`config.mk`:
```
export PLATFORM = ihp-sg13g2
export DESIGN_NAME = firebird7_in_gate1_tessent_data_mux_sync
export DESIGN_NICKNAME = d
export VERILOG_FILES = /design/src/rtl/firebird7_in_gate1_tessent_data_mux_pkg.sv /design/src/rtl/firebird7_in_gate1_tessent_data_mux_settle_ctrl.sv /design/src/rtl/firebird7_in_gate1_tessent_data_mux_sync.sv
export SDC_FILE = /design/constraint.sdc
export NUM_CORES = 1
export LEC_CHECK = 0
export BUFFER_PORTS_ARGS = -buffer_cell sg13g2_buf_4
export CORE_AREA = 17 17 80 83
export CTS_CLUSTER_DIAMETER = 150
export CTS_CLUSTER_SIZE = 6
export DETAILED_ROUTE_END_ITERATION = 10
export DIE_AREA = 0 0 97 100
export PLACE_DENSITY = 0.81
export SYNTH_ARGS = -nofsm -noshare
export SYNTH_HDL_FRONTEND = slang
export SYNTH_SLANG_ARGS = --single-unit
```
`constraint.sdc`:
```
create_clock -name ijtag_tck -period 2.8 [get_ports ijtag_tck]
set_clock_uncertainty 0.1 [all_clocks]
set_input_delay 0 -clock ijtag_tck [delete_from_list [all_inputs] [get_ports ijtag_tck]]
set_output_delay 0 -clock ijtag_tck [all_outputs]
set_load 0.005 [all_outputs]
```
`src/rtl/firebird7_in_gate1_tessent_data_mux_pkg.sv`:
```
// Shared types and helpers for the gate1 IJTAG/functional data mux.
package firebird7_in_gate1_tessent_data_mux_pkg;

  typedef enum logic {STABLE, HOLD} state_e;

  localparam int unsigned SettleCntW = 8;

  // Out-of-range selects fall back to the functional path (0).
  function automatic int unsigned sel_decode(input int unsigned sel, input int unsigned num_ch);
    return (sel > num_ch) ? 0 : sel;
  endfunction

endpackage

```
`src/rtl/firebird7_in_gate1_tessent_data_mux_settle_ctrl.sv`:
```
// Source-switch sequencer: freezes the mux for a settle window before committing a new select.
module firebird7_in_gate1_tessent_data_mux_settle_ctrl
  import firebird7_in_gate1_tessent_data_mux_pkg::*;
#(
  parameter int unsigned SETTLE_CYCLES = 2,
  parameter int unsigned SEL_W         = 2
) (
  input  logic             ijtag_tck,
  input  logic             ijtag_reset,
  input  logic [SEL_W-1:0] i_eff_sel,
  output logic [SEL_W-1:0] o_active_sel,
  output logic             o_switching,
  output logic             o_load_en,
  output logic [SEL_W-1:0] o_load_sel
);

  localparam logic [SettleCntW-1:0] SettleLoad =
      (SETTLE_CYCLES > 0) ? SettleCntW'(SETTLE_CYCLES - 1) : '0;

  state_e                r_state, w_state_d;
  logic [SEL_W-1:0]      r_active_sel, w_active_sel_d;
  logic [SEL_W-1:0]      r_target, w_target_d;
  logic [SettleCntW-1:0] r_cnt, w_cnt_d;

  always_comb begin
    w_state_d      = r_state;
    w_active_sel_d = r_active_sel;
    w_target_d     = r_target;
    w_cnt_d        = r_cnt;
    o_load_en      = 1'b0;
    case (r_state)
      STABLE: begin
        o_load_en = 1'b1;
        if (i_eff_sel != r_active_sel) begin
          if (SETTLE_CYCLES == 0) begin
            w_active_sel_d = i_eff_sel;
          end else begin
            o_load_en  = 1'b0;
            w_state_d  = HOLD;
            w_cnt_d    = SettleLoad;
            w_target_d = i_eff_sel;
          end
        end
      end
      HOLD: begin
        // Returning to the current source cancels the switch outright.
        if (i_eff_sel == r_active_sel) begin
          w_state_d = STABLE;
        end else if (i_eff_sel != r_target) begin
          w_target_d = i_eff_sel;
          w_cnt_d    = SettleLoad;
        end else if (r_cnt == '0) begin
          w_active_sel_d = r_target;
          w_state_d      = STABLE;
          o_load_en      = 1'b1;
        end else begin
          w_cnt_d = r_cnt - 1'b1;
        end
      end
      default: w_state_d = STABLE;
    endcase
  end

  always_ff @(posedge ijtag_tck) begin
    if (ijtag_reset) begin
      r_state      <= STABLE;
      r_active_sel <= '0;
      r_target     <= '0;
      r_cnt        <= '0;
    end else begin
      r_state      <= w_state_d;
      r_active_sel <= w_active_sel_d;
      r_target     <= w_target_d;
      r_cnt        <= w_cnt_d;
    end
  end

  assign o_active_sel = r_active_sel;
  assign o_switching  = (r_state == HOLD);
  assign o_load_sel   = w_active_sel_d;

endmodule

```
`src/rtl/firebird7_in_gate1_tessent_data_mux_sync.sv`:
```
// Registered glitch-free mux between functional data and NUM_CH IJTAG sources.
// Optional TDR readback capture register enabled by TESSENT_DATA_MUX_CAPTURE_EN.
module firebird7_in_gate1_tessent_data_mux_sync
  import firebird7_in_gate1_tessent_data_mux_pkg::*;
#(
  parameter int unsigned WIDTH         = 3,
  parameter int unsigned NUM_CH        = 2,
  parameter int unsigned SETTLE_CYCLES = 2,
  parameter int unsigned SEL_W         = $clog2(NUM_CH + 1)
) (
  input  logic                    ijtag_tck,
  input  logic                    ijtag_reset,
`ifdef TESSENT_DATA_MUX_CAPTURE_EN
  input  logic                    ijtag_capture,
  output logic [WIDTH-1:0]        capture_data,
`endif
  input  logic [SEL_W-1:0]        ijtag_select,
  input  logic [WIDTH-1:0]        functional_data_in,
  input  logic [NUM_CH*WIDTH-1:0] ijtag_data_in,
  output logic [WIDTH-1:0]        data_out,
  output logic [SEL_W-1:0]        active_sel,
  output logic                    switching,
  output logic                    sel_err
);

  logic [SEL_W-1:0] w_eff_sel, w_load_sel;
  logic             w_load_en, w_sel_oor;
  logic [WIDTH-1:0] w_src [NUM_CH+1];
  logic [WIDTH-1:0] r_data;
  logic             r_sel_err;

  always_comb begin
    w_sel_oor = (32'(ijtag_select) > NUM_CH);
    w_eff_sel = SEL_W'(sel_decode(32'(ijtag_select), NUM_CH));
  end

  always_comb begin
    w_src[0] = functional_data_in;
    for (int c = 0; c < NUM_CH; c++) begin
      w_src[c+1] = ijtag_data_in[c*WIDTH +: WIDTH];
    end
  end

  firebird7_in_gate1_tessent_data_mux_settle_ctrl #(
    .SETTLE_CYCLES(SETTLE_CYCLES),
    .SEL_W        (SEL_W)
  ) u_settle_ctrl (
    .ijtag_tck   (ijtag_tck),
    .ijtag_reset (ijtag_reset),
    .i_eff_sel   (w_eff_sel),
    .o_active_sel(active_sel),
    .o_switching (switching),
    .o_load_en   (w_load_en),
    .o_load_sel  (w_load_sel)
  );

  always_ff @(posedge ijtag_tck) begin
    if (ijtag_reset) begin
      r_data    <= '0;
      r_sel_err <= 1'b0;
    end else begin
      r_sel_err <= w_sel_oor;
      if (w_load_en) begin
        r_data <= w_src[w_load_sel];
      end
    end
  end

  assign data_out = r_data;
  assign sel_err  = r_sel_err;

`ifdef TESSENT_DATA_MUX_CAPTURE_EN
  logic [WIDTH-1:0] r_capture;

  always_ff @(posedge ijtag_tck) begin
    if (ijtag_reset) begin
      r_capture <= '0;
    end else if (ijtag_capture) begin
      r_capture <= functional_data_in;
    end
  end

  assign capture_data = r_capture;
`else
  // Readback capture is compiled out; no extra state in this build.
`endif

endmodule
```
`ihp-sg13g2_excerpts/config.mk`:
```
# Some lines of ihp-sg13g2/config.mk
# A value set with ?= is a default, which the design's own settings replace.
export DONT_USE_CELLS += \
sg13g2_lgcp_1 \
sg13g2_sighold \
sg13g2_slgcp_1 \
sg13g2_dfrbp_2
export MIN_ROUTING_LAYER    ?= Metal2
export MAX_ROUTING_LAYER    ?= Metal5
```
`ihp-sg13g2_excerpts/tech.lef`:
```
# Some lines of ihp-sg13g2/lef/sg13g2_tech.lef
LAYER Metal1
  TYPE ROUTING ;
  DIRECTION HORIZONTAL ;
  PITCH 0.42 ;
  WIDTH 0.16 ;
END Metal1
LAYER Metal2
  TYPE ROUTING ;
  DIRECTION VERTICAL ;
  PITCH 0.48 ;
  WIDTH 0.20 ;
END Metal2
LAYER Metal3
  TYPE ROUTING ;
  DIRECTION HORIZONTAL ;
  PITCH 0.42 ;
  WIDTH 0.20 ;
END Metal3
LAYER Metal4
  TYPE ROUTING ;
  DIRECTION VERTICAL ;
  PITCH 0.48 ;
  WIDTH 0.20 ;
END Metal4
LAYER Metal5
  TYPE ROUTING ;
  DIRECTION HORIZONTAL ;
  PITCH 0.42 ;
  WIDTH 0.20 ;
END Metal5
# Some lines of ihp-sg13g2/lef/sg13g2_stdcell.lef
SITE CoreSite
  CLASS CORE ;
  SIZE 0.48 BY 3.78 ;
END CoreSite
```
`ihp-sg13g2_excerpts/setRC.tcl`:
```
# Some lines of ihp-sg13g2/setRC.tcl
# kohm/um and pF/um, for estimates until the routed wires are extracted.
set_layer_rc -layer Metal2 -resistance 2.53519E-03 -capacitance 1.69121E-04
set_layer_rc -layer Metal3 -resistance 1.54329E-03 -capacitance 1.82832E-04
set_layer_rc -layer Metal4 -resistance 6.31424E-04 -capacitance 1.66454E-04
set_layer_rc -layer Metal5 -resistance 6.84051E-04 -capacitance 8.57431E-05
set_wire_rc -signal -resistance 2.07259E-03 -capacitance 1.73072E-04
set_wire_rc -clock -resistance 2.48603E-03 -capacitance 1.44812E-04
```
`ihp-sg13g2_excerpts/cells.lib`:
```
/* Parts of the Liberty data used for synthesis and timing (excerpt, values as in the source). It
   holds, for a selection of cell families, the type with the most instances after synthesis (run
   1). Some cells of the worst setup path after layout (run 1) are included. Delay tables are given
   for some arcs of that path. Where several tables fit an arc's edges, the slowest sets its delay;
   tables that set no delay on this path are left out. The other tables are samples, cut to their
   first index points. Everything else is left out. */
/* ihp-sg13g2/lib/sg13g2_stdcell_typ_1p20V_25C.lib */
library (sg13g2_stdcell_typ_1p20V_25C) {
  delay_model : table_lookup;
  capacitive_load_unit (1,pf);
  leakage_power_unit : "1pW";
  time_unit : "1ns";
  voltage_unit : "1V";
  nom_temperature : 25;
  nom_voltage : 1.2;
  operating_conditions (sg13g2_stdcell_typ_1p20V_25C) {
    process : 1;
    temperature : 25;
    voltage : 1.2;
  }
  lu_table_template (TIMING_DELAY_7x7ds1) {
    variable_1 : input_net_transition;
    variable_2 : total_output_net_capacitance;
  }
  power_lut_template (passive_POWER_7x1ds1) {
    variable_1 : input_transition_time;
  }
  cell (sg13g2_a21oi_1) {
    area : 9.072;
    cell_leakage_power : 114.477;
    pin (Y) {
      direction : "output";
      function : "!((A1*A2)+B1)";
      max_capacitance : 0.3;
    }
    pin (A1) {
      direction : "input";
      capacitance : 0.00301392;
      rise_capacitance : 0.00298592;
      fall_capacitance : 0.00304192;
    }
    pin (A2) {
      direction : "input";
      capacitance : 0.00304949;
      rise_capacitance : 0.00309582;
      fall_capacitance : 0.00300316;
    }
    pin (B1) {
      direction : "input";
      capacitance : 0.00287829;
      rise_capacitance : 0.0029488;
      fall_capacitance : 0.00280779;
    }
  }
  cell (sg13g2_a221oi_1) {
    area : 14.5152;
    pin (Y) {
      direction : "output";
      function : "!((A1*A2)+(B1*B2)+C1)";
      max_capacitance : 0.3;
      timing () {
        related_pin : "B2";
        timing_sense : negative_unate;
        timing_type : combinational;
        when : "(A1 * !A2 * B1 * !C1)";
        cell_rise (TIMING_DELAY_7x7ds1) {
          index_1 ("0.0186, 0.0966, 0.174, 0.3294, 0.6408, 1.263, 2.5074");
          index_2 ("0.001, 0.0234, 0.039, 0.0648, 0.108, 0.18, 0.3");
          values ( \
            "0.107336, 0.3069, 0.444153, 0.670791, 1.05023, 1.68157, 2.73412", \
            "0.136267, 0.33759, 0.475176, 0.70241, 1.08132, 1.71433, 2.76564", \
            "0.157489, 0.364341, 0.502094, 0.729024, 1.10886, 1.74051, 2.79396", \
            "0.190059, 0.415989, 0.55627, 0.784059, 1.16386, 1.79589, 2.8489", \
            "0.23475, 0.5061, 0.657984, 0.894278, 1.27707, 1.90975, 2.9628", \
            "0.292029, 0.639331, 0.81966, 1.08393, 1.48967, 2.13348, 3.18669", \
            "0.375875, 0.83052, 1.06028, 1.38107, 1.84952, 2.54799, 3.6347" \
          );
        }
      }
    }
    pin (A1) {
      direction : "input";
      capacitance : 0.00296655;
      rise_capacitance : 0.00294125;
      fall_capacitance : 0.00299185;
    }
    pin (A2) {
      direction : "input";
      capacitance : 0.00300247;
      rise_capacitance : 0.00305076;
      fall_capacitance : 0.00295419;
    }
    pin (B1) {
      direction : "input";
      capacitance : 0.00292453;
      rise_capacitance : 0.00291621;
      fall_capacitance : 0.00293285;
    }
    pin (B2) {
      direction : "input";
      capacitance : 0.00302059;
      rise_capacitance : 0.00308525;
      fall_capacitance : 0.00295594;
    }
    pin (C1) {
      direction : "input";
      capacitance : 0.0028559;
      rise_capacitance : 0.00293337;
      fall_capacitance : 0.00277843;
    }
  }
  cell (sg13g2_dfrbpq_1) {
    area : 48.9888;
    cell_leakage_power : 510.516;
    pin (Q) {
      direction : "output";
      function : "IQ";
      max_capacitance : 0.3;
    }
    pin (CLK) {
      direction : "input";
      capacitance : 0.00276968;
      rise_capacitance : 0.00296935;
      fall_capacitance : 0.00253673;
      internal_power () {
        rise_power (passive_POWER_7x1ds1) {
          index_1 ("0.0186, 0.0966, 0.174");
          values ( \
            "0.0110468, 0.0106605, 0.0106869" \
          );
        }
      }
    }
    pin (D) {
      direction : "input";
      capacitance : 0.00141962;
      rise_capacitance : 0.00140953;
      fall_capacitance : 0.00142972;
    }
    pin (RESET_B) {
      direction : "input";
      capacitance : 0.00508666;
      rise_capacitance : 0.00509659;
      fall_capacitance : 0.00507838;
    }
    ff (IQ,IQN) {
      clear : "RESET_B'";
      clocked_on : "CLK";
      next_state : "D";
    }
  }
  cell (sg13g2_nand2_1) {
    area : 7.2576;
    cell_leakage_power : 81.2456;
    pin (Y) {
      direction : "output";
      function : "!(A*B)";
      max_capacitance : 0.3;
    }
    pin (A) {
      direction : "input";
      capacitance : 0.00288593;
      rise_capacitance : 0.00292764;
      fall_capacitance : 0.00284422;
    }
    pin (B) {
      direction : "input";
      capacitance : 0.00297812;
      rise_capacitance : 0.00309603;
      fall_capacitance : 0.0028602;
    }
  }
  cell (sg13g2_nor4_2) {
    area : 21.7728;
    pin (Y) {
      direction : "output";
      function : "!(A+B+C+D)";
      max_capacitance : 0.6;
      timing () {
        related_pin : "B";
        timing_sense : negative_unate;
        timing_type : combinational;
        cell_rise (TIMING_DELAY_7x7ds1) {
          index_1 ("0.0186, 0.0966, 0.174, 0.3294, 0.6408, 1.263, 2.5074");
          index_2 ("0.001, 0.0468, 0.078, 0.1296, 0.216, 0.36, 0.6");
          values ( \
            "0.106402, 0.381209, 0.565723, 0.870422, 1.38039, 2.23012, 3.64633", \
            "0.131772, 0.407908, 0.592791, 0.898184, 1.40872, 2.25888, 3.6756", \
            "0.148284, 0.429142, 0.614416, 0.91995, 1.43094, 2.28123, 3.69725", \
            "0.171035, 0.469407, 0.655678, 0.961455, 1.47611, 2.32276, 3.73989", \
            "0.198486, 0.541047, 0.735455, 1.04524, 1.55715, 2.40812, 3.82583", \
            "0.229612, 0.652975, 0.869757, 1.19948, 1.724, 2.5772, 3.99471", \
            "0.283305, 0.82364, 1.08197, 1.45514, 2.02385, 2.90841, 4.33699" \
          );
        }
      }
    }
    pin (A) {
      direction : "input";
      capacitance : 0.00575888;
      rise_capacitance : 0.00569235;
      fall_capacitance : 0.0058254;
    }
    pin (B) {
      direction : "input";
      capacitance : 0.00571716;
      rise_capacitance : 0.00569981;
      fall_capacitance : 0.0057345;
    }
    pin (C) {
      direction : "input";
      capacitance : 0.00567206;
      rise_capacitance : 0.00570015;
      fall_capacitance : 0.00564397;
    }
    pin (D) {
      direction : "input";
      capacitance : 0.00553397;
      rise_capacitance : 0.00571868;
      fall_capacitance : 0.00534926;
    }
  }
}
```
After elaboration in Yosys (flattened, before gate mapping)
Index checks and enable logic that the tools add are counted.

Register bits after elaboration: 17. Input bits: 13. Output and inout port bits: 7. Word-level logic and storage cells: 48.

Add/subtract/negate cells: 1. Order comparisons: 2. Equal/unequal tests: 7. Multiplexer cells: 27. Bitwise logic cells: 2. Reduce and logical (&&, ||, !) cells: 3.

Operators by type and width (number): $mux W8 (4); $mux W2 (8); $pmux W8 S2 (1); $logic_not A8 Y1 (1); $mux W1 (8); $sub A8 B1 Y8 const B (1); $bmux W3 S2 (1); $mux W3 (2); $reduce_and A3 Y1 (2); $ne A2 B2 Y1 (2); $ne A2 B2 Y1 const B (2); $pmux W1 S2 (2); $pmux W2 S2 (1); $ge A3 B3 Y1 const B (1); $ne A3 B3 Y1 const B (1); $not A2 Y3 (1); $eq A2 B2 Y1 (1); $gt A2 B2 Y1 const B (1); $ne A2 B1 Y1 const B (1); $not A1 Y1 (1).

Logic depth before layout (Yosys ltp)
Gate-level depths: netlist (run 1).

Depth after elaboration: 10. Depth in mapped cells: 8. Gate-level depth less buffers: 6.

Hierarchy
A second synthesis (run 1) with hierarchy kept.

Cells, all modules: 123. Area total of the unflattened synthesis: 1925.0 um2.

Modules (own cells, without submodules): firebird7_in_gate1_tessent_data_mux_settle_ctrl (instances 1, cells an instance 96, area an instance 1471.4 um2, seq. area each 636.9 um2); firebird7_in_gate1_tessent_data_mux_sync (instances 1, cells an instance 27, area an instance 453.6 um2, seq. area each 196.0 um2).

Worst setup path after synthesis (run 1)
OpenSTA, ideal clock, no wires.

Kind: reg2reg. Start: register u_settle_ctrl.r_cnt[0]. End: register r_data[0] (netlist: data_out[0]). Library setup time: 0.138 ns. Arrival time: 1.118 ns. Required time: 2.562 ns. Slack: 1.444 ns. Cell stages (with the launch flop): 8. Path buffers: 1. Period minus slack after synthesis: 1.356 ns. Cell sequence: dfrbpq_1 > nor4_2 > nand4_1 > a21o_1 > buf_4 > mux2_1 > a21oi_1 > a221oi_1.

Word-level cells in the longest chain between the ends: 9. Elaborated cells between the ends (all ways): 13. Classes of those cells: 11 x mux; 1 x bitwise; 1 x reduce/logical.

Ends and longest elaborated chain: start: declaration (line firebird7_in_gate1_tessent_data_mux_settle_ctrl.sv:23) `logic [SettleCntW-1:0] r_cnt, w_cnt_d;`; start signal: assignment (line firebird7_in_gate1_tessent_data_mux_settle_ctrl.sv:74) `r_cnt <= w_cnt_d;`; $logic_not A8 Y1 * (line firebird7_in_gate1_tessent_data_mux_settle_ctrl.sv:52) `end else if (r_cnt == '0) begin`; $mux W2 (line firebird7_in_gate1_tessent_data_mux_settle_ctrl.sv:52); $mux W2 (line firebird7_in_gate1_tessent_data_mux_settle_ctrl.sv:49) `end else if (i_eff_sel != r_target) begin`; $mux W2 (line firebird7_in_gate1_tessent_data_mux_settle_ctrl.sv:47) `if (i_eff_sel == r_active_sel) begin`; $mux W2 (line firebird7_in_gate1_tessent_data_mux_settle_ctrl.sv:31) `case (r_state)`; $not A2 Y3 (implied by the code) (line firebird7_in_gate1_tessent_data_mux_sync.sv:64) `r_data <= w_src[w_load_sel];`; $bmux W3 S2 (line firebird7_in_gate1_tessent_data_mux_sync.sv:64); $mux W3 (implied by the code) (2 in a row) (line firebird7_in_gate1_tessent_data_mux_sync.sv:64); end signal: assignment (line firebird7_in_gate1_tessent_data_mux_sync.sv:64); end: declaration (line firebird7_in_gate1_tessent_data_mux_sync.sv:29) `logic [WIDTH-1:0] r_data;`.

Mark *: on every way between the ends. The rest lies on a longest branch, timed or not. The select of a mux whose other input is x is not followed. A chain may end at the register's enable or synchronous reset.

Worst setup path in the final report (run 1)
Same ends and word-level chain as after synthesis.

Cells and area after synthesis (run 1), for the excerpt's cell types
Instances and area: a21oi_1 (number 21, area 190.5 um2); nand2_1 (number 18, area 130.6 um2); dfrbpq_1 (number 17, area 832.8 um2); a221oi_1 (number 3, area 43.5 um2); nor4_2 (number 1, area 21.8 um2); other types (21) (number 70, area 689.4 um2); all cells (number 130, area 1908.7 um2).

Worst setup path after layout (run 1), arc by arc
With extracted wires. A load is pins plus wire; the timer also models wire resistance, so a delay can differ from the table's value at that load.

Kind: reg2reg. Clock arrival at the launching flip-flop: 0.1789 ns.

Arc by arc: dfrbpq_1 (timing arc CLK to Q, edges rise to fall, input wire delay 0.0000 ns, slew at the input 0.0490 ns, load capacitance 0.0223 pF, cell delay 0.2211 ns); nor4_2 (timing arc B to Y, edges fall to rise, input wire delay 0.0001 ns, slew at the input 0.0760 ns, load capacitance 0.0216 pF, cell delay 0.2490 ns); nand4_1 (timing arc C to Y, edges rise to fall, input wire delay 0.0003 ns, slew at the input 0.2331 ns, load capacitance 0.0069 pF, cell delay 0.1848 ns); a21o_1 (timing arc B1 to X, edges fall to fall, input wire delay 0.0001 ns, slew at the input 0.1247 ns, load capacitance 0.0402 pF, cell delay 0.2353 ns); mux2_1 (timing arc S to X, edges fall to rise, input wire delay 0.0005 ns, slew at the input 0.1341 ns, load capacitance 0.0126 pF, cell delay 0.1946 ns); a21oi_1 (timing arc A2 to Y, edges rise to fall, input wire delay 0.0001 ns, slew at the input 0.0689 ns, load capacitance 0.0046 pF, cell delay 0.0786 ns); a221oi_1 (timing arc B2 to Y, edges fall to rise, input wire delay 0.0000 ns, slew at the input 0.0509 ns, load capacitance 0.0036 pF, cell delay 0.1424 ns).

Arrival time: 1.4857 ns. Required time: 2.7532 ns. Slack: 1.2675 ns.

==> results.sh, run 1 <==
export IMPL_n_antenna_cell=0
export IMPL_grt_pass1_wl_um=6120
export IMPL_io_pins=20
export IMPL_wl_metal3_um=1530
export IMPL_synth_top_cell_area_share_pct=43.63
export IMPL_via_per_inst=5.709
export IMPL_yosys_area_top_type="dfrbpq_1"
export IMPL_fin_crit_sh_pct=54.73
export IMPL_cp_required_ps=2750
export IMPL_p_leak_nw=94.71
export IMPL_grt_max_degree=9
export IMPL_cp_cell_sequence="nor4_2, nand4_1, a21o_1, mux2_1, a21oi_1, a221oi_1"
export IMPL_drive_gt1_share_pct=16.76
export IMPL_crit_path_end="data_out[0]"
export IMPL_fp_dieH_um=100
export IMPL_hp_class="in -> reg"
export IMPL_slew_violations=0
export IMPL_synthCells=130
export IMPL_cp_depth=6
export IMPL_ys_flop_type="dfrbpq_1"
export IMPL_cts_max_path_buffers=2
export IMPL_dp_cells=164
export IMPL_fanout_violations=0
export IMPL_dr_pass1_iters=4
export IMPL_crit_family="compound AO/OA/AOI/OAI gates"
export IMPL_clock_sinks=17
export IMPL_ys_seq_elements=17
export IMPL_rows=16
export IMPL_grt_antenna_before_repair=0
export IMPL_dpl_instance_area_um2=2277
export IMPL_clockRootBuffer="buf_2"
export IMPL_setup_viol=0
export IMPL_route_vias_total=1022
export IMPL_clk_pin_slew_ps=60
export IMPL_rsz0062_at_grt="no"
export IMPL_slowest_stage="nor4_2"
export IMPL_gp_congestion=0.4438
export IMPL_die_area_um2=9700
export IMPL_synth_distinct_cells=26
export IMPL_maxCapViolCount=0
export IMPL_path_max_fanout=8
export IMPL_tap_cells=0
export IMPL_yosysWarnings=1
export IMPL_clkLatencyLatePin_ps=190
export IMPL_io_buffers=19
export IMPL_avgRoutedWirePerCell_um=19.91
export IMPL_die_w_um=97
export IMPL_r2r_setup_slack_ps=1270
export IMPL_startpoint_type="register"
export IMPL_n_fill_cell=200
export IMPL_rr_worst_depth=6
export IMPL_outcome="complete, no violations"
export IMPL_hold_violations=0
export IMPL_synth_most_common_cell="a21oi_1"
export IMPL_dp_hpwl_um=2678
export IMPL_routed_wl_metal4_um=131
export IMPL_metal2Wirelength_um=1900
export IMPL_drt_iter0_drc=142
export IMPL_period_needed_ps=1533
export IMPL_pre_cts_slack_ps=1294
export IMPL_power_density_nw_per_um2=216.5
export IMPL_syn_mean_instance_area_um2=14.68
export IMPL_fin_nets=191
export IMPL_vdd_ir_drop_max_mv=2.253
export IMPL_netlist_top_cells_count="21 x a21oi_1, 18 x nand2_1, 17 x dfrbpq_1"
export IMPL_regToRegStartpoint="u_settle_ctrl.r_cnt[0]"
export IMPL_grt_overflow=0
export IMPL_routed_wl_um=3563
export IMPL_r2r_end="data_out[0]"
export IMPL_setup_tns_ps=0
export IMPL_timing_critical_path_buf_inv=0
export IMPL_holdWs_ps=60.63
export IMPL_netlist_area_um2=1909
export IMPL_endpoint_kind="register"
export IMPL_synthToLayoutAreaGrowth_pct=28.52
export IMPL_numCtsBuffers=5
export IMPL_crit_arrival_ps=1490
export IMPL_tightest_slew_ps=290.6
export IMPL_htreeDepth=2
export IMPL_setup_slack_ps=1267
export IMPL_ant_nets=0
export IMPL_grt_pass1_vias=1010
export IMPL_cp_startpoint="u_settle_ctrl.r_cnt[0]"
export IMPL_relSlewSlack_pct=88.41
export IMPL_final_area_um2=2453
export IMPL_start_util_pct=50.58
export IMPL_stdcell_count=179
export IMPL_worst_path_largest_cell_delay_ps=250
export IMPL_core_area_um2=3774
export IMPL_synth_area_leaders="dfrbpq_1 44%, a21oi_1 10%, nand2_1 6.8%"
export IMPL_ys_seq_area_share_pct=43.63
export IMPL_fmax_mhz=652.5
export IMPL_drc=0
export IMPL_tritoncts="built"
export IMPL_grt_usage_pct=5.817
export IMPL_critPathKind="reg -> reg"
==> routing by layer <==
metal / up-vias / GRT usage (%) / share of wire, %
Metal5: - / 0 / 0
Metal4: 0 / 0 / 3.7
Metal3: 29 / 8.090 / 43
Metal2: 455 / 16.46 / 53
Metal1: 538 / - / -
==> timing repair <==
action,CTS,global route
hold buffers,7,0
hold endpoints to repair,8,0
setup endpoints to repair,0,0
setup buffers,0,0
resized for setup,0,0
==> registers in the layout (all words and copies together), names as in the netlist <==
signal / count
sel_err: 1
data_out: 3
u_settle_ctrl.r_cnt: 8
u_settle_ctrl.o_switching: 1
u_settle_ctrl.o_active_sel: 2
u_settle_ctrl.r_target: 2
==> worst min-delay path by stage <==
stage,startpoint,end,slack [ps],depth (start not counted)
after global placement,ijtag_reset,data_out[2],60,2
after detailed placement,ijtag_reset,data_out[1],60,2
after floorplan,ijtag_select[1],sel_err,-20,2
final,functional_data_in[1],data_out[1],60,5
after CTS,functional_data_in[1],data_out[1],50,5
after global routing,functional_data_in[0],data_out[0],80,5
==> kinds of logic (layout without fill, tap and decap cells) <==
family	Yosys count	count (layout)	synth area share (%)
other	1	17	0.3802
buffers and inverters	12	45	4.753
multiplexers	4	4	4.088
flip-flops	17	17	43.63
AND/OR/NAND/NOR	56	56	26.05
AO/OA/AOI/OAI	39	39	20.34
XOR/XNOR	1	1	0.7605
==> through the flow <==
| step | util (%) | total power, mW |
|---|---|---|
| after global placement | 60.34 | 0.4319 |
| after floorplan | - | 0.4045 |
| after global routing | 65.00 | 0.5563 |
| after detailed placement | 60.34 | 0.4346 |
| after CTS | 65.00 | 0.5330 |
| final | 65.00 | 0.5311 |
==> final cells by class <==
| cell class | count | area [um^2] | share of cell area (%) |
|---|---|---|---|
| timing repair buffer | 30 | 419.1 | 17.09 |
| multi-input combinational | 100 | 978.0 | 39.87 |
| inverter | 7 | 38.10 | 1.553 |
| sequential | 17 | 832.8 | 33.95 |
| tie | 17 | 123.4 | 5.030 |
| clock inverter | 3 | 16.33 | 0.6657 |
| clock buffer | 5 | 45.36 | 1.849 |
==> worst min-delay path, stage by stage <==
cell and delay (ps):
buf_4 60, nand2b_1 30, a21oi_1 60, o21ai_1 100
a221oi_1 70
==> cells in the final DEF, fill, tap and decap left out, drive strengths merged, types with 4 or more instances in the layout <==
cell type,instances
nor3,5
a21o,4
nand2,19
o21ai,9
nor2,9
tiehi,17
dlygate4sd3,7
inv,10
mux2,4
a21oi,21
nor2b,6
nand2b,9
buf,28
dfrbpq,17
==> where the power goes <==
| group | internal, mW | switching [mW] | total (mW) |
|---|---|---|---|
| clock network | 0.0387 | 0.0556 | 0.0943 |
| logic | 0.0446 | 0.0432 | 0.0878 |
| registers | 0.343 | 0.00628 | 0.349 |
| total | 0.426 | 0.105 | 0.531 |
Power figures use the tool's default switching activity.
==> run 2, diff against run 1 <==
==> constraint.sdc (replaced) <==
create_clock -name ijtag_tck -period 1.5 [get_ports ijtag_tck]
set_clock_uncertainty 0.1 [all_clocks]
set_input_delay 0 -clock ijtag_tck [delete_from_list [all_inputs] [get_ports ijtag_tck]]
set_output_delay 0 -clock ijtag_tck [all_outputs]
set_load 0.005 [all_outputs]
==> results.sh, run 2 (same netlist as run 1, synthesis figures left out) <==
export IMPL_numCtsBuffers=5
export IMPL_tritoncts="built"
export IMPL_drc=0
export IMPL_grt_pass1_vias=1033
export IMPL_n_antenna_cell=0
export IMPL_avgRoutedWirePerCell_um=20.87
export IMPL_stdcell_count=181
export IMPL_grt_antenna_before_repair=0
export IMPL_crit_arrival_ps=1410
export IMPL_grt_max_degree=9
export IMPL_dp_hpwl_um=2897
export IMPL_setup_slack_ps=32.77
export IMPL_slowest_stage="dlygate4sd3_1"
export IMPL_die_area_um2=9700
export IMPL_grt_pass1_wl_um=6271
export IMPL_die_w_um=97
export IMPL_fmax_mhz=681.6
export IMPL_relSlewSlack_pct=88.70
export IMPL_hp_class="in -> reg"
export IMPL_io_pins=20
export IMPL_grt_usage_pct=6.185
export IMPL_gp_congestion=0.4468
export IMPL_outcome="complete, no violations"
export IMPL_grt_busiest_layer="Metal2"
export IMPL_grt_use_metal4_pct=0.05328
export IMPL_period_needed_ps=1467
export IMPL_power_density_nw_per_um2=404.5
export IMPL_largest_register="u_settle_ctrl.r_cnt"
export IMPL_via_per_inst=5.751
export IMPL_io_buffers=19
export IMPL_setup_viol=0
export IMPL_dr_pass1_iters=4
export IMPL_rows=16
export IMPL_slew_violations=0
export IMPL_rsz0062_at_grt="no"
export IMPL_maxCapViolCount=0
export IMPL_critPathKind="in -> reg"
export IMPL_pre_cts_slack_ps=64.77
export IMPL_cp_cell_sequence="dlygate4sd3_1, buf_4, nor2b_1, a22oi_1, a21o_2, mux2_1, a21oi_1, a221oi_1"
export IMPL_final_cell_mix="21 x a21oi_1, 19 x buf_4, 18 x nand2_1"
export IMPL_p_leak_nw=95.59
export IMPL_core_area_um2=3774
export IMPL_worst_path_largest_cell_delay_ps=360
export IMPL_fin_nets=193
export IMPL_clockRootBuffer="buf_2"
export IMPL_tightest_slew_ps=283.4
export IMPL_start_util_pct=50.58
export IMPL_clock_sinks=17
export IMPL_largest_reg_flops=8
export IMPL_grt_overflow=0
export IMPL_hold_violations=0
export IMPL_clkLatencyLatePin_ps=190
export IMPL_use_metal3_pct=8.925
export IMPL_dp_cells=165
export IMPL_route_vias_total=1041
export IMPL_path_max_fanout=5
export IMPL_cp_required_ps=1440
export IMPL_fanout_violations=0
export IMPL_synthToLayoutAreaGrowth_pct=29.66
export IMPL_htreeDepth=2
export IMPL_cts_max_path_buffers=2
export IMPL_ant_nets=0
export IMPL_drt_iter0_drc=158
export IMPL_timing_critical_path_buf_inv=2
export IMPL_fp_dieH_um=100
export IMPL_fin_crit_sh_pct=97.82
export IMPL_drive_gt1_share_pct=18.78
export IMPL_tap_cells=0
export IMPL_clk_pin_slew_ps=60
export IMPL_setup_tns_ps=0
export IMPL_endpoint_kind="register"
export IMPL_crit_family="compound AO/OA/AOI/OAI gates"
export IMPL_grt_use_metal2_pct=17.00
export IMPL_final_common_cell="a21oi_1"
export IMPL_startpoint_type="input port"
export IMPL_routed_wl_um=3777
export IMPL_vdd_ir_drop_max_mv=4.688
run 2: changes by cell type in the layout (fill, tap and decap cells not counted):
cell and delta:
a21o_1 -1, a21o_2 +1, buf_1 +1, buf_2 +1, dfrbpq_1 -2, dfrbpq_2 +2
run 2: worst register-to-register path: stages (launching register included):
cell      delay, ps
dfrbpq_2        210
nor4_2          170
nand4_1         160
a21o_2          210
mux2_1          180
a21oi_1          90
a221oi_1        150
run 2: cell type report:
cell class | instances | area (um^2)
Fill cell | 195 | 1299
Timing Repair Buffer | 32 | 435.5
Clock buffer | 5 | 45.36
Tie cell | 17 | 123.4
Sequential cell | 17 | 836.4
Multi-Input combinational cell | 100 | 979.8
Clock inverter | 3 | 16.33
Inverter | 7 | 38.10
run 2: worst paths after layout:
path,start,to,slack [ps],cells after the start
hold reg to reg,u_settle_ctrl.r_cnt[7],u_settle_ctrl.r_cnt[7],200,2
setup / recovery,ijtag_select[1],data_out[2],30,8
hold / removal,ijtag_select[0],u_settle_ctrl.r_target[0],40,4
setup reg to reg,u_settle_ctrl.r_cnt[0],data_out[2],90,6
run 2: repair_timing:
item	4_1_cts	5_1_grt
endpoints found under the setup margin	0	4
setup buffers	0	1
endpoints found under the hold margin	8	0
hold buffers	7	0
gates resized for setup	0	3
run 2: metrics by stage:
stage          total power, mW  utilization, %  cell area, um^2  hold slack, ps
6_report                 1.001           65.58             2475           39.69
3_3_place_gp            0.8077           60.53             2284           41.09
3_5_place_dp            0.8139           60.53             2284           51.23
4_1_cts                 0.9992           65.19             2460           26.44
5_1_grt                  1.051           65.58             2475           28.20
2_1_floorplan           0.7550               -             2025          -17.98
run 2: where the power goes:
part | internal (mW) | switching (mW)
logic | 0.0858 | 0.0833
registers | 0.641 | 0.0131
clock network | 0.0722 | 0.106
run 2: per-layer routing:
metal / vias to the layer above / wire (um)
Metal1: 543 / -
Metal2: 475 / 2024
Metal3: 23 / 1630
Metal4: 0 / 122
Metal5: - / 0
==> run 3, diff against run 2 <==
--- a/config.mk
+++ b/config.mk
@@ -5,13 +5,14 @@
 export SDC_FILE = /design/constraint.sdc
 export NUM_CORES = 1
 export LEC_CHECK = 0
+export ABC_AREA = 1
 export BUFFER_PORTS_ARGS = -buffer_cell sg13g2_buf_4
 export CORE_AREA = 17 17 80 83
 export CTS_CLUSTER_DIAMETER = 150
 export CTS_CLUSTER_SIZE = 6
 export DETAILED_ROUTE_END_ITERATION = 10
 export DIE_AREA = 0 0 97 100
-export PLACE_DENSITY = 0.81
+export PLACE_DENSITY = 0.78
 export SYNTH_ARGS = -nofsm -noshare
 export SYNTH_HDL_FRONTEND = slang
 export SYNTH_SLANG_ARGS = --single-unit
==> constraint.sdc (replaced) <==
create_clock -name ijtag_tck -period 1.5 [get_ports ijtag_tck]
set_clock_uncertainty 0.1 [all_clocks]
set_input_delay 0.3 -clock ijtag_tck [delete_from_list [all_inputs] [get_ports ijtag_tck]]
set_output_delay 0.3 -clock ijtag_tck [all_outputs]
set_load 0.005 [all_outputs]
==> results.sh, run 3 <==
export IMPL_outcome="complete, no violations"
export IMPL_routed_wl_um=3256
export IMPL_synth_comb_area_leader="simple AND/OR/NAND/NOR gates"
export IMPL_cts_max_path_buffers=2
export IMPL_routed_wl_metal4_um=63
export IMPL_clk_pin_slew_ps=60
export IMPL_grt_overflow=0
export IMPL_grt_pass1_vias=981
export IMPL_relSlewSlack_pct=90.73
export IMPL_syn_mean_instance_area_um2=13.53
export IMPL_slew_violations=0
export IMPL_start_util_pct=48.41
export IMPL_final_cell_mix="21 x inv_1, 21 x buf_1, 19 x buf_4"
export IMPL_p_sw_mw=0.2619
export IMPL_clkLatencyLatePin_ps=190
export IMPL_via_per_inst=4.955
export IMPL_grt_usage_pct=4.847
export IMPL_grt_pass1_wl_um=5032
export IMPL_dr_pass1_iters=4
export IMPL_cp_cell_sequence="nor2_2, nand4_1, nor3_2, nand3_1, nand2_2, buf_1, nand3_1, nand2_2, nor2_2, nor2b_1"
export IMPL_switching_share_pct=22.99
export IMPL_path_max_fanout=5
export IMPL_worst_path_largest_cell_delay_ps=210
export IMPL_synth_top_cell_area_share_pct=45.58
export IMPL_synth_area_leaders="dfrbpq_1 46%, nand2_1 7.1%, a21oi_1 6.5%"
export IMPL_tightest_slew_ps=232.5
export IMPL_largest_reg_flops=8
export IMPL_grt_antenna_before_repair=0
export IMPL_hold_violations=0
export IMPL_endpoint_kind="register"
export IMPL_ys_seq_elements=17
export IMPL_synth_xor_area_share_pct=1.589
export IMPL_route_vias_total=986
export IMPL_fin_crit_sh_pct=93.85
export IMPL_maxCapViolCount=0
export IMPL_die_w_um=97
export IMPL_synthMuxAreaShare_pct=0
export IMPL_p_leak_nw=95.90
export IMPL_ys_flop_type="dfrbpq_1"
export IMPL_dpl_instance_area_um2=2302
export IMPL_grt_max_degree=9
export IMPL_final_area_um2=2460
export IMPL_synth_simple_area_share_pct=34.96
export IMPL_hp_class="in -> reg"
export IMPL_drc=0
export IMPL_slowest_stage="nor3_2"
export IMPL_fin_nets=211
export IMPL_core_area_um2=3774
export IMPL_fp_dieH_um=100
export IMPL_tap_cells=0
export IMPL_setup_viol=0
export IMPL_drt_iter0_drc=50
export IMPL_startpoint_type="register"
export IMPL_dp_hpwl_um=2528
export IMPL_netlist_top_cells_count="18 x inv_1, 18 x nand2_1, 17 x dfrbpq_1"
export IMPL_clockRootBuffer="buf_2"
export IMPL_cts_hold_buf=0
export IMPL_metal2Wirelength_um=1808
export IMPL_tritoncts="built"
export IMPL_yosys_area_top_type="dfrbpq_1"
export IMPL_cp_required_ps=1470
export IMPL_cellInternalPower_mw=0.8769
export IMPL_htreeDepth=2
export IMPL_rsz0062_at_grt="yes"
export IMPL_synth_compound_area_share_pct=10.13
export IMPL_io_buffers=19
export IMPL_rows=16
export IMPL_clock_sinks=17
export IMPL_drive_gt1_share_pct=23.62
export IMPL_ys_seq_area_share_pct=45.58
export IMPL_period_needed_ps=1408
export IMPL_yosysWarnings=1
export IMPL_p_total_mw=1.139
export IMPL_seq_power_share_pct=59.6
export IMPL_largest_register="u_settle_ctrl.r_cnt"
export IMPL_io_pins=20
export IMPL_numCtsBuffers=5
export IMPL_crit_arrival_ps=1380
export IMPL_n_antenna_cell=0
export IMPL_vdd_ir_drop_max_mv=3.062
export IMPL_fanout_violations=0
export IMPL_power_density_nw_per_um2=462.9
export IMPL_die_area_um2=9700
export IMPL_synth_distinct_cells=21
export IMPL_clkPwrFrac_pct=15.5
export IMPL_ant_nets=0
export IMPL_fmax_mhz=710.3
export IMPL_synthCells=135
export IMPL_gp_congestion=0.4514
export IMPL_critPathKind="reg -> reg"
export IMPL_avgRoutedWirePerCell_um=16.36
export IMPL_comb_power_share_pct=24.9
export IMPL_synthToLayoutAreaGrowth_pct=34.66
export IMPL_netlist_area_um2=1827
export IMPL_wl_metal3_um=1385
-- run 3: changes by cell type in the layout (fill, tap and decap cells not counted), sizes merged, moves of 4 or more --
cell,previous run,this run
a21oi,21,13
mux2,4,0
nand2,19,23
nor2,9,14
nand3,0,10
inv,10,23
buf,30,48
dlygate4sd3,7,0
nor2b,6,11
-- run 3: power groups by stage --
stage	Sequential, mW	Combinational (mW)	Clock (mW)
2_1_floorplan	0.684	0.161	0
3_3_place_gp	0.686	0.245	0
3_5_place_dp	0.688	0.252	0
4_1_cts	0.677	0.253	0.186
5_1_grt	0.681	0.314	0.205
6_report	0.679	0.284	0.177
-- run 3: final cells by class --
| cell class | count | area [um^2] |
|---|---|---|
| clock buffer | 5 | 45.36 |
| clock inverter | 3 | 16.33 |
| fill | 197 | 1314 |
| inverter | 20 | 112.5 |
| multi-input combinational | 94 | 870.9 |
| sequential | 17 | 836.4 |
| tie | 17 | 123.4 |
| timing repair buffer | 43 | 455.4 |
-- run 3: cells by family after synthesis --
| logic type | after synthesis |
|---|---|
| compound gates | 20 |
| xor+xnor | 2 |
| buf+inv | 23 |
| flops | 17 |
| other cells | 1 |
| simple gates | 72 |
-- run 3: worst paths after layout --
| path | start | endpoint | slack [ps] | cells after the start |
|---|---|---|---|---|
| setup / recovery | u_settle_ctrl.r_cnt[0] | data_out[1] | 90 | 10 |
| setup reg to reg | u_settle_ctrl.r_cnt[0] | data_out[1] | 90 | 10 |
| hold / removal | ijtag_select[0] | sel_err | 160 | 3 |
| hold reg to reg | u_settle_ctrl.r_cnt[7] | u_settle_ctrl.r_cnt[7] | 200 | 2 |
-- run 3: layer usage --
layer	track usage [%]	share of wire [%]
Metal5	0	0
Metal4	0	1.9
Metal3	7.862	43
Metal2	12.15	56
-- run 3: through the flow --
| stage | hold slack [ps] | util, % | cells | setup TNS, ps | setup WS (ps) |
|---|---|---|---|---|---|
| after floorplan | 171.6 | - | 151 | 0 | 122.0 |
| after global placement | 192.3 | 61.01 | 181 | 0 | 7.052 |
| after detailed placement | 188.9 | 61.01 | 181 | -98.65 | -36.70 |
| after CTS | 152.8 | 62.64 | 189 | 0 | 87.20 |
| after global routing | 139.9 | 65.19 | 199 | -88.10 | -24.85 |
| final | 162.9 | 65.19 | 199 | 0 | 92.20 |
-- run 3: repair_timing --
action	CTS	global route
setup buffers	0	10
resized for setup	0	8
setup endpoints to repair	0	4
-- run 3: critical path, delay by kind of cell (launching register included) --
family	cells	cell delay, ps
buf+inv	1	90
flops	1	200
simple gates	9	900
